## config.mk

```make
export PLATFORM = asap7
export DESIGN_NAME = sfx_arbiter
export DESIGN_NICKNAME = d
export VERILOG_FILES = /design/src/rtl/sfx_arbiter.sv
export SDC_FILE = /design/constraint.sdc
export NUM_CORES = 1
export LEC_CHECK = 0
export BUFFER_PORTS_ARGS = -buffer_cell BUFx2_ASAP7_75t_R
export CORE_ASPECT_RATIO = 1.1
export CORE_MARGIN = 0.5
export CORE_UTILIZATION = 25
export CORNER = TC
export DETAILED_ROUTE_END_ITERATION = 6
export SLEW_MARGIN = 20
export SYNTH_ARGS = -nofsm -noshare
export SYNTH_HDL_FRONTEND = slang
export SYNTH_SLANG_ARGS = --single-unit
```

## constraint.sdc

```tcl
# times in ps, capacitances in fF
create_clock -name clk -period 345 [get_ports clk]
set_input_delay 34.5 -clock clk [delete_from_list [all_inputs] [get_ports clk]]
set_output_delay 34.5 -clock clk [all_outputs]
set_load 3 [all_outputs]
```

## src/rtl/sfx_arbiter.sv

```systemverilog
// Sound-effect arbiter: edge-detected requests become fixed-length prioritised slots,
// with background / critical-health music filling the gaps. Single registered audio line.
module sfx_arbiter #(
  parameter int unsigned SFX_HOLD         = 25_000_000,
  parameter int unsigned HEALTH_THRESHOLD = 154
) (
  input  logic       clk,
  input  logic       rst_n,
  input  logic       enable_audio,
  input  logic [1:0] state,
  input  logic [8:0] player1_health,
  input  logic [8:0] player2_health,
  input  logic [3:0] sfx_req,
  input  logic [3:0] sfx_tone,
  input  logic       bgm_tone,
  input  logic       critical_tone,
  output logic       audio_out,
  output logic       sfx_busy,
  output logic [1:0] active_sfx,
  output logic [3:0] pending
);

  localparam int unsigned CntW = $clog2(SFX_HOLD);
  localparam logic [CntW-1:0] CntLoad = CntW'(SFX_HOLD - 1);
  localparam logic [8:0] HealthTh = 9'(HEALTH_THRESHOLD);

  typedef enum logic {StIdle, StPlay} state_e;

  state_e          r_state, w_state_d;
  logic [CntW-1:0] r_cnt, w_cnt_d;
  logic [1:0]      r_active, w_active_d;
  logic [3:0]      r_pending, w_pending_d;
  logic [3:0]      r_req_q;
  logic            r_audio, w_audio_d;

  logic       w_flush;
  logic [3:0] w_rise;
  logic [3:0] w_clear;
  logic       w_has_pending;
  logic [1:0] w_winner;
  logic       w_critical;

  assign w_flush       = ~enable_audio | (state == 2'b01) | (state == 2'b10);
  assign w_rise        = sfx_req & ~r_req_q;
  assign w_has_pending = |r_pending;
  assign w_critical    = (player1_health <= HealthTh) | (player2_health <= HealthTh);

  // Lowest set index wins; scan from the top so the last hit is the lowest.
  always_comb begin
    w_winner = 2'd0;
    for (int i = 3; i >= 0; i--) begin
      if (r_pending[i]) w_winner = 2'(i);
    end
  end

  always_comb begin
    w_state_d   = r_state;
    w_cnt_d     = r_cnt;
    w_active_d  = r_active;
    w_clear     = 4'b0000;
    w_pending_d = r_pending;
    if (w_flush) begin
      w_state_d   = StIdle;
      w_cnt_d     = '0;
      w_active_d  = 2'd0;
      w_pending_d = 4'b0000;
    end else begin
      unique case (r_state)
        StIdle: begin
          if (w_has_pending) begin
            w_state_d  = StPlay;
            w_active_d = w_winner;
            w_cnt_d    = CntLoad;
            w_clear    = 4'b0001 << w_winner;
          end
        end
        StPlay: begin
          if (w_has_pending && (w_winner < r_active)) begin
            // Preempted effect is dropped, not requeued.
            w_active_d = w_winner;
            w_cnt_d    = CntLoad;
            w_clear    = 4'b0001 << w_winner;
          end else if (r_pending[r_active]) begin
            w_cnt_d = CntLoad;
            w_clear = 4'b0001 << r_active;
          end else if (r_cnt == '0) begin
            w_state_d  = StIdle;
            w_active_d = 2'd0;
          end else begin
            w_cnt_d = r_cnt - 1'b1;
          end
        end
        default: w_state_d = StIdle;
      endcase
      // A new rise beats a clear on the same edge.
      w_pending_d = (r_pending & ~w_clear) | w_rise;
    end
  end

  always_comb begin
    w_audio_d = 1'b0;
    if (w_flush) begin
      w_audio_d = 1'b0;
    end else if (r_state == StPlay) begin
      w_audio_d = sfx_tone[r_active];
    end else begin
      w_audio_d = w_critical ? critical_tone : bgm_tone;
    end
  end

  always_ff @(posedge clk or negedge rst_n) begin
    if (!rst_n) begin
      r_state   <= StIdle;
      r_cnt     <= '0;
      r_active  <= 2'd0;
      r_pending <= 4'b0000;
      r_req_q   <= 4'b0000;
      r_audio   <= 1'b0;
    end else begin
      r_state   <= w_state_d;
      r_cnt     <= w_cnt_d;
      r_active  <= w_active_d;
      r_pending <= w_pending_d;
      r_req_q   <= sfx_req;
      r_audio   <= w_audio_d;
    end
  end

  assign audio_out  = r_audio;
  assign sfx_busy   = (r_state == StPlay);
  assign active_sfx = r_active;
  assign pending    = r_pending;

endmodule

```

==> results by stage, run 1 <==
Timing:
- The count of endpoints failing setup in the final report is 0.
- The worst pin sits at a relative slew slack of 0.479.
- The top achievable clock speed is ~3.1 GHz.
- The count of final max-slew check failures came to 0.
- On the final layout, the worst clock skew is around 3.6 ps.
- Setup repair after global routing left no endpoint under its margin.
- The minimum clock period is 320 ps.
- For the pin with the worst max-slew slack, the measured transition is between 150 and 200 ps.
- Of the available clock period, the critical path in the final layout requires 0.928.
- The final count of hold timing violations is 0.
- Adding up every negative setup slack in the final design gives 0 ps.

Yosys:
- The post-synthesis compound-gate area fraction is 0.237.
- After synthesis, the netlist uses 38 different library cells.
- The commonest register cell after synthesis is DFFASRHQNx1_ASAP7_75t_R.
- After synthesis, the cell types taking the most area are DFFASRHQNx1_ASAP7_75t_R, NAND2x1_ASAP7_75t_R, AO32x1_ASAP7_75t_R.
- Of all flip-flops after synthesis, the portion carrying an async set or reset was 1.00.
- The number of synthesized register bits is 37.
- The netlist area before placement is between 30 and 40 um^2.
- The count of synthesis-stage warnings from yosys is 1.
- The main combinational cell family by area after synthesis is simple AND/OR/NAND/NOR gates.
- Of the total synthesized cell area, the portion taken by AND, OR, NAND and NOR gates is 0.295.
- The fraction of the yosys area taken by sequential cells is 0.362.
- The area share of the leading cell type in the synthesized netlist is 0.362.
- The xor/xnor share of the synthesized area is 0.0166.
- The commonest cells after synthesis are DFFASRHQNx1_ASAP7_75t_R, INVx1_ASAP7_75t_R, NAND2x1_ASAP7_75t_R.
- The average instance area after synthesis is 0.138 um^2.
- Synthesis produced 280 cells.
- The share of synthesized cell area in full adder, half adder and majority cells is 0.
- The largest total area in the synthesized netlist belongs to DFFASRHQNx1_ASAP7_75t_R.
- Among all cell types in the netlist, the one instantiated most often is DFFASRHQNx1_ASAP7_75t_R.

Critical path:
- The critical path startpoint category is a register.
- The worst-case register-to-register setup slack is between 20 and 25 ps.
- The worst endpoint required time is 384 ps.
- The critical path in this run is classified as register to register.
- Data on the critical path arrives at its endpoint at 359 ps.
- Along the worst path, the maximum fanout reaches 27.
- The worst setup path is captured at a register.

Clock network:
- The maximum number of buffers from clock root to sink is 2.
- Buffers inserted to repair hold after CTS numbered 8.
- The clock slew seen by the registers of the worst setup and hold paths is approximately 23 ps.
- For the worst-skew pair, the clock arrives at the later sink with an insertion delay of roughly 56 ps.
- The total number of clock tree sinks is 37.
- Once the clock tree was built, the resizer swapped 0 gates to a different size.
- The cell at the root of the clock tree is BUFx4_ASAP7_75t_R.
- TritonCTS built the clock tree.
- TritonCTS created 5 clock buffers.
- The number of setup buffers added after CTS is 0.
- In this run the number of H-tree levels came out at 2.

Drt:
- After detailed routing, the total wire length is roughly 830 um.
- For this block, the initial DRC count from the detailed router was 103.
- The number of vias after detailed routing is about 3000.
- After detailed routing, the average wire length per cell comes to ~1.8 um.
- The remaining number of nets flagged by the antenna check after routing is 0.
- In the routed design, unresolved DRC markers number 0.
- The per-cell via count in the routed design is 6.57.
- The number of search-and-repair iterations in the first detailed-routing pass is 4.

Global routing:
- The via count of the first global-routing pass is between 2000 and 3000.
- The first-pass GRT wire length is around 1400 um.
- The largest net degree at the start of global routing is 38.
- The total overflow reported by the global router is 0.
- In the global route stage, overall resource usage came out at 0.0585.

Placed design:
- Once placement finished, the instance area stood at about 45 um^2.
- The count of buffers added on input and output ports is 40.
- At the end of routability-driven placement, the weighted congestion stood at ~0.54.
- The HPWL after detailed placement is about 600 um.

Final layout:
- The net total in the final layout is 399.
- The final antenna diode count is 0.
- The final core utilization is 0.304.
- The fraction of final layout cells with drive strength greater than 1 is 0.365.
- The final design area excluding fillers is 46.6 um^2.
- The count of fill cells added during filler insertion is 724.
- From synthesis to final layout, the design area changed by 20.3%.

Run:
- The tool flagged a number of max-cap violations equal to 0.

Power:
- The maximum vdd drop is approximately 1700 uV.
- The power per cell area is 8170 nW/um^2.
- The leakage dissipation is about 33 nW.

Die:
- The die area is roughly 180 um^2.
- In this run the core area contains 48 standard-cell rows.
- The total area inside the core boundary comes to about 150 um^2.
- The number of ports placed on the die boundary is 41.
- The initial standard-cell utilization of the core is 0.253.
- The floorplan step set the die height to about 14 um.
- The floorplan die width is roughly 13 um.

Hold path:
- The path class of the lowest-slack min-delay path is input port to asynchronous set/reset pin.

Run status:
- The run finished with clean final reports.
## cells by family after synthesis
kind of cell,Yosys count
flip-flops,37
XOR/XNOR,4
AND/OR/NAND/NOR,113
other,1
buffers and inverters,54
AO/OA/AOI/OAI,71
## critical path, stage by stage, from the launching register on
cell and delay [ps]:
DFFASRHQNx1_ASAP7_75t_R 79, INVx2_ASAP7_75t_R 36, AO211x2_ASAP7_75t_R 44, AND3x4_ASAP7_75t_R 53, AO31x2_ASAP7_75t_R 47, AO221x2_ASAP7_75t_R 38
## path summary, 6_finish.rpt
path	startpoint	endpoint	cells after the start
worst max-delay path	active_sfx[0]$_DFFE_PN0P_	r_cnt[10]$_DFFE_PN0P_	5
worst min-delay path	rst_n	r_cnt[13]$_DFFE_PN0P_	1
worst max register to register	active_sfx[0]$_DFFE_PN0P_	r_cnt[10]$_DFFE_PN0P_	5
worst min register to register	r_req_q[0]$_DFF_PN0_	pending[0]$_DFF_PN0_	1
max in group asynchronous	rst_n	pending[1]$_DFF_PN0_	1
min in group clk	sfx_req[0]	pending[0]$_DFF_PN0_	3
## stage by stage
stage	total power (W)	hold WS, ps	worst slack (ps)	std cells
4_1_cts	0.000381	8.11	26.7	463
3_5_place_dp	0.000304	41.2	28.7	447
6_report	0.000381	5.30	24.9	463
3_3_place_gp	0.000303	41.1	34.9	447
5_1_grt	0.000396	10.8	14.8	463
2_1_floorplan	0.000280	13.3	43.9	316
## layout make-up
class	instances	area, um^2	area share
flip-flops and latches	37	14.0	0.301
inverters	38	1.71	0.0366
well taps	96	2.80	0.0600
tie cells	37	1.62	0.0347
repair buffers	59	4.46	0.0957
multi-input cells	188	21.3	0.457
clock buffers	8	0.729	0.0156
## registers in the layout, summed over array words and instances (netlist names)
signal      count
audio_out       1
sfx_busy        1
active_sfx      2
r_cnt          25
pending         4
r_req_q         4
## power breakdown
group	switching (W)	leakage, nW	internal [W]
Combinational	0.000108	26.4	0.0000952
Clock	0.0000408	0.801	0.0000347
Sequential	0.0000103	5.53	0.0000919
## cells in the final DEF (no fill, tap or decap), types with 6 or more instances in the layout
cell                      n
NAND2x1_ASAP7_75t_R      26
DFFASRHQNx1_ASAP7_75t_R  37
AND5x1_ASAP7_75t_R        6
INVx1_ASAP7_75t_R        35
BUFx2_ASAP7_75t_R        51
BUFx3_ASAP7_75t_R        11
AND2x2_ASAP7_75t_R       15
TIEHIx1_ASAP7_75t_R      37
NAND3x1_ASAP7_75t_R       6
AO21x1_ASAP7_75t_R       19
AND4x2_ASAP7_75t_R        7
AND3x1_ASAP7_75t_R       18
OR2x2_ASAP7_75t_R         6
AO32x1_ASAP7_75t_R       16
AND4x1_ASAP7_75t_R       12
AO221x2_ASAP7_75t_R       9
## layer usage
metal | vias up | track usage | wire length (um) | part of all wire
M3 | 185 | 0.121 | 419 | 0.50
M2 | 1673 | 0.135 | 319 | 0.38
M7 | - | 0 | 0 | 0
M5 | 0 | 0.0105 | 14 | 0.017
M1 | 1163 | - | - | -
M6 | 0 | 0 | 0 | 0
M4 | 20 | 0.0167 | 79 | 0.095
Power figures use the tool's default switching activity.
==> inputs of run 2 (changes only) <==
--- a/config.mk
+++ b/config.mk
@@ -11,6 +11,7 @@
 export CORE_UTILIZATION = 25
 export CORNER = TC
 export DETAILED_ROUTE_END_ITERATION = 6
+export PLACE_DENSITY_LB_ADDON = 0.15
 export SLEW_MARGIN = 20
 export SYNTH_ARGS = -nofsm -noshare
 export SYNTH_HDL_FRONTEND = slang
==> run 2 against run 1 <==
  * Non-clock buffer count rose by 2
  * Register-to-register slack better by 8 ps
  * Cell count did not move
  * Flip-flop and latch count did not move
  * Clock skew is 0.74 ps higher
  * Final area up 0.34%
  * Power up 2.3%
  * First-iteration DRC count fell by 24%
==> results by stage, run 2 (synthesis gave the netlist of run 1 again) <==
Clock network:
- The hold buffer count at CTS is 8 (unchanged).
- The count of buffers added by post-CTS timing repair for setup came to 0 (unchanged).
- The total number of clock tree sinks is 37 (unchanged).
- The root buffer cell chosen for the clock tree is BUFx4_ASAP7_75t_R.
- The clock slew seen by the registers of the worst setup and hold paths is 24 ps (about the same).
- The number of levels the H-tree was split into was 2 (unchanged).
- The maximum number of buffers from clock root to sink is 2 (unchanged).
- The number of buffers created by CTS was 5 (unchanged).
- The TritonCTS clock tree is done.
- The insertion delay of the later-clocked pin in the worst-skew pair was 58 ps (+2 ps).
- The number of instances resized during post-cts repair was 0 (unchanged).

Die:
- The core region area came to 153 um^2 (unchanged).
- The die area was 181 um^2 (unchanged).
- The height of the die is 14.1 um (unchanged).
- The number of standard-cell rows in the floorplan is 48 (unchanged).
- The floorplan die width was 12.9 um (unchanged).
- The number of ports placed on the die boundary came to 41 (unchanged).
- The initial standard-cell utilization of the core was 0.253 (unchanged).

Power:
- The total power is 0.000389 W (+2.3%).
- The power dissipated by switching net loads came to 0.000162 W (+2.0%).
- The clock network power share was 0.208 (+0.009).
- The combinational cell fraction of total power came to 0.530 (-0.003).
- The leakage dissipation is 33.1 nW (+1.1%).
- The fraction of power spent switching nets is 0.416 (-0.00116).
- The maximum vdd drop is 1610 uV (-5.5%).
- The power per cell area is 8320 nW/um^2 (+1.9%).
- The cell internal power dissipation is 0.000227 W (+2.5%).
- The fraction of power consumed by sequential logic is 0.262 (-0.007).

Critical path:
- The worst endpoint required time is 387 ps (+3 ps).
- The critical path startpoint category is a register.
- The critical register-to-register path endpoint is r_cnt[23]$_DFFE_PN0P_.
- The setup path with the least slack is of type register to register.
- The worst-path cell with the longest stage delay is DFFASRHQNx1_ASAP7_75t_R.
- The critical register-to-register path startpoint is active_sfx[1]$_DFFE_PN0P_.
- Walking the worst path, the cells encountered are OA21x2 > OA211x2 > AND3x4 > BUFx3 > AND4x1 > AO211x2.
- The worst-case register-to-register setup slack is 33 ps (+8 ps).
- The number of cells on the worst reg-to-reg path is 6 (+1).
- The biggest cell delay along the critical path came to 88 ps (+9 ps).
- The peak fanout along the critical path is 25 (-7.4%).
- The critical path endpoint category is a register.
- The worst path arrival time is 354 ps (-5 ps).

Drt:
- The total routed wirelength is 914 um (+9.7%).
- The number of search-and-repair iterations in the first detailed-routing pass is 2 (-2).
- The average routed wire per standard cell came to 1.97 um (+9.7%).
- The number of design rule violations left after detail routing came to 0 (unchanged).
- The remaining number of nets flagged by the antenna check after routing was 0 (unchanged).
- The per-cell via count in the routed design is 6.46 (-1.6%).
- The initial detailed-routing violation count came to 78 (-24%).
- The number of vias after detailed routing came to 2992 (-1.6%).

Global routing:
- The largest net degree at the start of global routing is 38 (unchanged).
- The total overflow reported by the global router came to 0 (unchanged).
- The overall track demand over capacity in global routing is 0.0646 (+0.00611).
- The via count of the first global-routing pass is 2892 (-1.8%).
- The first-pass GRT wire length is 1450 um (+5.7%).

Placed design:
- The final weighted congestion in routability-driven placement is 0.515 (-4.4%).
- The number of I/O port buffers was 40 (unchanged).
- The placed standard-cell area was 45.5 um^2 (+0.39%).
- The number of placed instances with taps included was 449 (+0.45%).
- The HPWL after detailed placement is 663 um (+10%).

Run status:
- The flow ran to the end, and the final reports show no timing, DRC or antenna violations.

Final layout:
- The top cell types in the final layout, fill and taps aside, are BUFx2_ASAP7_75t_R, DFFASRHQNx1_ASAP7_75t_R, TIEHIx1_ASAP7_75t_R, INVx1_ASAP7_75t_R, NAND2x1_ASAP7_75t_R.
- The area added between synthesis and finish is 20.7%.
- The flip-flop count of the largest register after layout is 25 (unchanged).
- The register with the most flip-flops in the final layout is r_cnt.
- The count of fill cells added during filler insertion came to 754 (+4.1%).
- The final antenna diode count was 0 (unchanged).
- The net total in the final layout is 401 (+0.50%).
- The area of combinational cells with multiple inputs is 21.3 um^2 (unchanged).
- The library cell used most frequently in the layout, excluding fill and tap cells, is BUFx2_ASAP7_75t_R.
- The fraction of final layout cells with drive strength greater than 1 was 0.365 (unchanged).
- The final design area excluding fillers is 46.8 um^2 (+0.34%).
- The non-filler instance count after layout is 463 (unchanged).
- The flip-flop and latch area is 14.0 um^2 (unchanged).

Timing:
- The minimum clock period is 312 ps (-7.98 ps).
- The portion of the clock cycle consumed by the worst path in the final layout is 0.905 (-0.0231).
- The worst-case clock skew is 4.35 ps (+0.740 ps).
- The count of endpoints failing setup in the final report is 0 (unchanged).
- The summed negative setup slack over all endpoints is 0 ps (unchanged).
- The top achievable clock speed is 3.20 GHz (+2.6%).
- The relative slew slack is 0.444 (-0.0352).
- The slew at the pin closest to its max-slew limit is 178 ps (+11.3 ps).
- The count of final max-slew check failures came to 0 (unchanged).
- The final count of hold timing violations is 0 (unchanged).
- Setup repair after global routing left no endpoint under its margin.

Run:
- The count of maximum capacitance violations was 0 (unchanged).

Hold path:
- The worst hold path belongs to the class input port to asynchronous set/reset pin.
run 2: cell count changes in the layout (fill, tap and decap cells not counted):
cell | before | now
BUFx2_ASAP7_75t_R | 51 | 48
BUFx10_ASAP7_75t_R | 0 | 1
BUFx3_ASAP7_75t_R | 11 | 13
run 2: power groups by stage:
stage	Combinational [W]	Sequential [W]	Clock (W)
2_1_floorplan	0.000178	0.000102	0
3_3_place_gp	0.000205	0.000105	0
3_5_place_dp	0.000204	0.000104	0
4_1_cts	0.000206	0.000102	0.0000837
5_1_grt	0.000216	0.000103	0.0000873
6_report	0.000207	0.000102	0.0000809
run 2: metrics by stage:
step | utilization | setup WS, ps | hold slack (ps)
floorplan | - | 43.9 | 13.3
global placement | 0.297 | 36.8 | 41.1
detailed placement | 0.297 | 37.7 | 41.2
CTS | 0.305 | 36.3 | 8.38
global route | 0.305 | 23.6 | 7.24
finish | 0.305 | 32.8 | 7.03
run 2: worst max-delay path by stage:
| stage | slack (ps) | endpoint | from |
|---|---|---|---|
| 2_1_floorplan | 44 | r_cnt[17]$_DFFE_PN0P_ | r_cnt[7]$_DFFE_PN0P_ |
| 3_3_place_gp | 37 | r_cnt[18]$_DFFE_PN0P_ | active_sfx[1]$_DFFE_PN0P_ |
| 3_5_place_dp | 38 | r_cnt[18]$_DFFE_PN0P_ | pending[1]$_DFF_PN0_ |
| 4_1_cts | 36 | r_cnt[23]$_DFFE_PN0P_ | pending[0]$_DFF_PN0_ |
| 5_1_grt | 24 | r_cnt[23]$_DFFE_PN0P_ | active_sfx[1]$_DFFE_PN0P_ |
| 6_report | 33 | r_cnt[23]$_DFFE_PN0P_ | active_sfx[1]$_DFFE_PN0P_ |
run 2: critical path, delay by kind of cell, from the launching register on:
family                 cells  cell delay [ps]
DFF                        1               88
and+or+nand+nor            2               79
buffers and inverters      1               34
AOI/OAI and AO/OA          3               88
run 2: layout make-up:
| cell class | instances | area share |
|---|---|---|
| Tie cell | 37 | 0.0346 |
| Sequential cell | 37 | 0.300 |
| Timing Repair Buffer | 61 | 0.0991 |
| Clock buffer | 6 | 0.0153 |
| Multi-Input combinational cell | 188 | 0.455 |
| Inverter | 38 | 0.0365 |
| Tap cell | 96 | 0.0598 |
run 2: routing by layer:
metal / vias up / wire length (um) / track usage
M7: - / 0 / 0
M6: 0 / 0 / 0
M5: 0 / 9 / 0.0118
M4: 9 / 47 / 0.0225
M3: 119 / 457 / 0.130
M2: 1699 / 399 / 0.150
M1: 1165 / - / -
==> inputs of run 3 (changes only) <==
--- a/config.mk
+++ b/config.mk
@@ -6,7 +6,8 @@
 export NUM_CORES = 1
 export LEC_CHECK = 0
 export BUFFER_PORTS_ARGS = -buffer_cell BUFx2_ASAP7_75t_R
-export CORE_ASPECT_RATIO = 1.1
+export CELL_PAD_IN_SITES_DETAIL_PLACEMENT = 2
+export CELL_PAD_IN_SITES_GLOBAL_PLACEMENT = 2
 export CORE_MARGIN = 0.5
 export CORE_UTILIZATION = 25
 export CORNER = TC
==> run 3 against run 2 <==
  * First-iteration DRC count grew 29%
  * Routed wire length grew 7.8%
  * Register-to-register slack lost 11 ps
  * Global-route usage grew 0.59 points
  * Via count grew 3.8%
  * Fmax shrank 3.3%
  * Sequential power is essentially flat
  * Cell count shrank 0.86%
  * Non-clock buffer count is the same
  * Final area grew 0.22%
==> results by stage, run 3 (synthesis gave the netlist of run 1 again) <==
Drt:
- The detailed-routed wire length on M3 came to 499 um (+9.2%).
- The number of vias after detailed routing is 3107 (+3.8%).
- The wire length on M4 is 38 um (-19%).
- The length of routed wiring on M2 came to 416 um (+4.3%).
- The remaining number of nets flagged by the antenna check after routing was 0 (unchanged).
- The total routed wirelength is 985 um (+7.8%).
- The number of design rule violations left after detail routing came to 0 (unchanged).
- The number of search-and-repair iterations in the first detailed-routing pass is 4 (+2).
- The initial detailed-routing violation count came to 101 (+29%).
- The average routed wire per standard cell is 2.15 um (+8.7%).
- The per-cell via count in the routed design came to 6.77 (+4.7%).

Final layout:
- The flip-flop and latch area is 14.0 um^2 (unchanged).
- The fraction of final layout cells with drive strength greater than 1 was 0.369 (+0.00344).
- Counting flops per register, the top entry is r_cnt.
- The leading cell type in the layout, fill and taps excluded is BUFx2_ASAP7_75t_R.
- The final antenna diode count is 0 (unchanged).
- The area added between synthesis and finish is 21.0%.
- The count of fill cells added during filler insertion is 851 (+13%).
- The area of combinational cells with multiple inputs is 21.3 um^2 (unchanged).
- In the layout the commonest cells are BUFx2_ASAP7_75t_R, DFFASRHQNx1_ASAP7_75t_R, TIEHIx1_ASAP7_75t_R, INVx1_ASAP7_75t_R, NAND2x1_ASAP7_75t_R.
- The net total in the final layout is 401 (unchanged).
- The flip-flop count of the largest register after layout came to 25 (unchanged).

Placed design:
- The final weighted congestion in routability-driven placement is 0.520 (+0.89%).
- The HPWL after detailed placement is 712 um (+7.4%).
- The number of I/O port buffers is 40 (unchanged).

Timing:
- Setup repair after global routing left no endpoint under its margin.
- The count of endpoints failing setup in the final report came to 0 (unchanged).
- The relative slew slack is 0.427 (-0.0169).
- The final count of hold timing violations is 0 (unchanged).
- The slew at the pin closest to its max-slew limit came to 183 ps (+5.40 ps).
- The top achievable clock speed is 3.10 GHz (-3.3%).
- The summed negative setup slack over all endpoints came to 0 ps (unchanged).
- The worst-case clock skew was 3.37 ps (-0.986 ps).
- The minimum clock period was 323 ps (+10.7 ps).
- The worst hold slack after final layout was 0.851 ps (-6.18 ps).
- The portion of the clock cycle consumed by the worst path in the final layout is 0.936 (+0.0311).
- The count of final max-slew check failures came to 0 (unchanged).

Clock network:
- The number of instances resized during post-cts repair came to 0 (unchanged).
- The TritonCTS clock tree is done.
- The cell sitting at the root of the clock tree is a BUFx4_ASAP7_75t_R.
- The number of buffers created by CTS is 5 (unchanged).
- The clock slew seen by the registers of the worst setup and hold paths is 23 ps (about the same).
- The number of levels the H-tree was split into is 2 (unchanged).
- The total number of clock tree sinks is 37 (unchanged).
- The insertion delay of the later-clocked pin in the worst-skew pair is 58 ps (about the same).
- The maximum number of buffers from clock root to sink is 2 (unchanged).

Die:
- The number of ports placed on the die boundary is 41 (unchanged).
- The initial standard-cell utilization of the core is 0.258 (+0.00508).
- The die area is 181 um^2 (about the same).
- The height of the die is 13.5 um (-4.3%).
- The number of standard-cell rows in the floorplan is 45 (-6.3%).
- The floorplan die width came to 13.5 um (+4.5%).
- The core region area is 150 um^2 (-2.0%).

Power:
- The power per cell area came to 8730 nW/um^2 (+4.9%).
- The maximum vdd drop came to 2060 uV (+28%).
- The leakage dissipation was 33.5 nW (+1.2%).

Hold path:
- The path class of the tightest hold or removal check is input port to asynchronous set/reset pin.

Global routing:
- The overall track demand over capacity in global routing was 0.0705 (+0.00588).
- The largest net degree at the start of global routing came to 38 (unchanged).
- The first-pass GRT wire length is 1570 um (+8.2%).
- The via count of the first global-routing pass is 3200 (+11%).
- The total overflow reported by the global router is 0 (unchanged).

Run:
- The count of maximum capacitance violations is 0 (unchanged).

Critical path:
- The logic depth of the worst setup path including buffers is 6 (unchanged).
- The worst endpoint required time is 387 ps (about the same).
- The cell class contributing the biggest share of worst-path delay is compound AO/OA/AOI/OAI gates.
- The number of cells on the worst reg-to-reg path is 6 (unchanged).
- STA classifies the critical path endpoint as a register.
- The critical path startpoint category is a register.
- The peak fanout along the critical path is 27 (+8.0%).
- The worst path arrival time is 364 ps (+10 ps).
- The biggest cell delay along the critical path is 84 ps (-4 ps).
- The path type of the worst setup path is register to register.
- The worst-case register-to-register setup slack came to 22 ps (-11 ps).
- The largest individual stage delay along the critical path comes from the cell DFFASRHQNx1_ASAP7_75t_R.
- The signal on the critical path passes through OA21x2 > OA211x2 > AND3x4 > BUFx3 > AND4x1 > AO221x2.
- The count of buffer and inverter cells on the critical path is 1 (unchanged).

Run status:
- The flow ran to the end, and the final reports show no timing, DRC or antenna violations.
[run 3: power breakdown]
part | switching (W) | internal, W
clock | 0.0000457 | 0.0000532
sequential | 0.00000968 | 0.0000918
combinational | 0.000111 | 0.0000976
total | 0.000167 | 0.000243
[run 3: layer usage]
layer / share of wire / vias to the layer above / track usage
M1: - / 1167 / -
M2: 0.42 / 1782 / 0.160
M3: 0.51 / 115 / 0.144
M4: 0.039 / 43 / 0.0169
M5: 0.030 / 0 / 0.0209
M6: 0 / 0 / 0
M7: 0 / - / 0
[run 3: layout make-up]
cell class | count | area share
tie cells | 37 | 0.0345
clock buffers | 8 | 0.0211
flip-flops and latches | 37 | 0.299
repair buffers | 61 | 0.0989
well taps | 90 | 0.0560
inverters | 38 | 0.0364
multi-input cells | 188 | 0.454
[run 3: path summary, 6_finish.rpt]
check | to | startpoint
max in group asynchronous | r_cnt[5]$_DFFE_PN0P_ | rst_n
hold / removal | r_req_q[3]$_DFF_PN0_ | rst_n
setup reg to reg | r_cnt[10]$_DFFE_PN0P_ | pending[0]$_DFF_PN0_
min in group clk | pending[0]$_DFF_PN0_ | sfx_req[0]
hold reg to reg | pending[0]$_DFF_PN0_ | r_req_q[0]$_DFF_PN0_
setup / recovery | r_cnt[10]$_DFFE_PN0P_ | pending[0]$_DFF_PN0_
[run 3: worst reg2reg max path, stage by stage (launching register included)]
cell and delay, ps:
DFFASRHQNx1_ASAP7_75t_R 84, OA21x2_ASAP7_75t_R 31, OA211x2_ASAP7_75t_R 39, AND3x4_ASAP7_75t_R 56
BUFx3_ASAP7_75t_R 43, AND4x1_ASAP7_75t_R 32, AO221x2_ASAP7_75t_R 22
[run 3: through the flow]
| stage | instances | setup slack (ps) | instance area, um^2 | utilization | power, W |
|---|---|---|---|---|---|
| after floorplan | 316 | 43.9 | 40.3 | - | 0.000280 |
| after global placement | 443 | 30.2 | 45.3 | 0.302 | 0.000312 |
| after detailed placement | 443 | 27.3 | 45.3 | 0.302 | 0.000312 |
| after CTS | 459 | 24.5 | 46.9 | 0.312 | 0.000414 |
| after global routing | 459 | 15.2 | 46.9 | 0.312 | 0.000430 |
| final | 459 | 22.1 | 46.9 | 0.312 | 0.000409 |
[run 3: timing repair]
| item | CTS | global route |
|---|---|---|
| hold buffers | 8 | 0 |
| setup buffers | 0 | 0 |
| setup endpoints to repair | 0 | 0 |
| endpoints found under the hold margin | 6 | 0 |
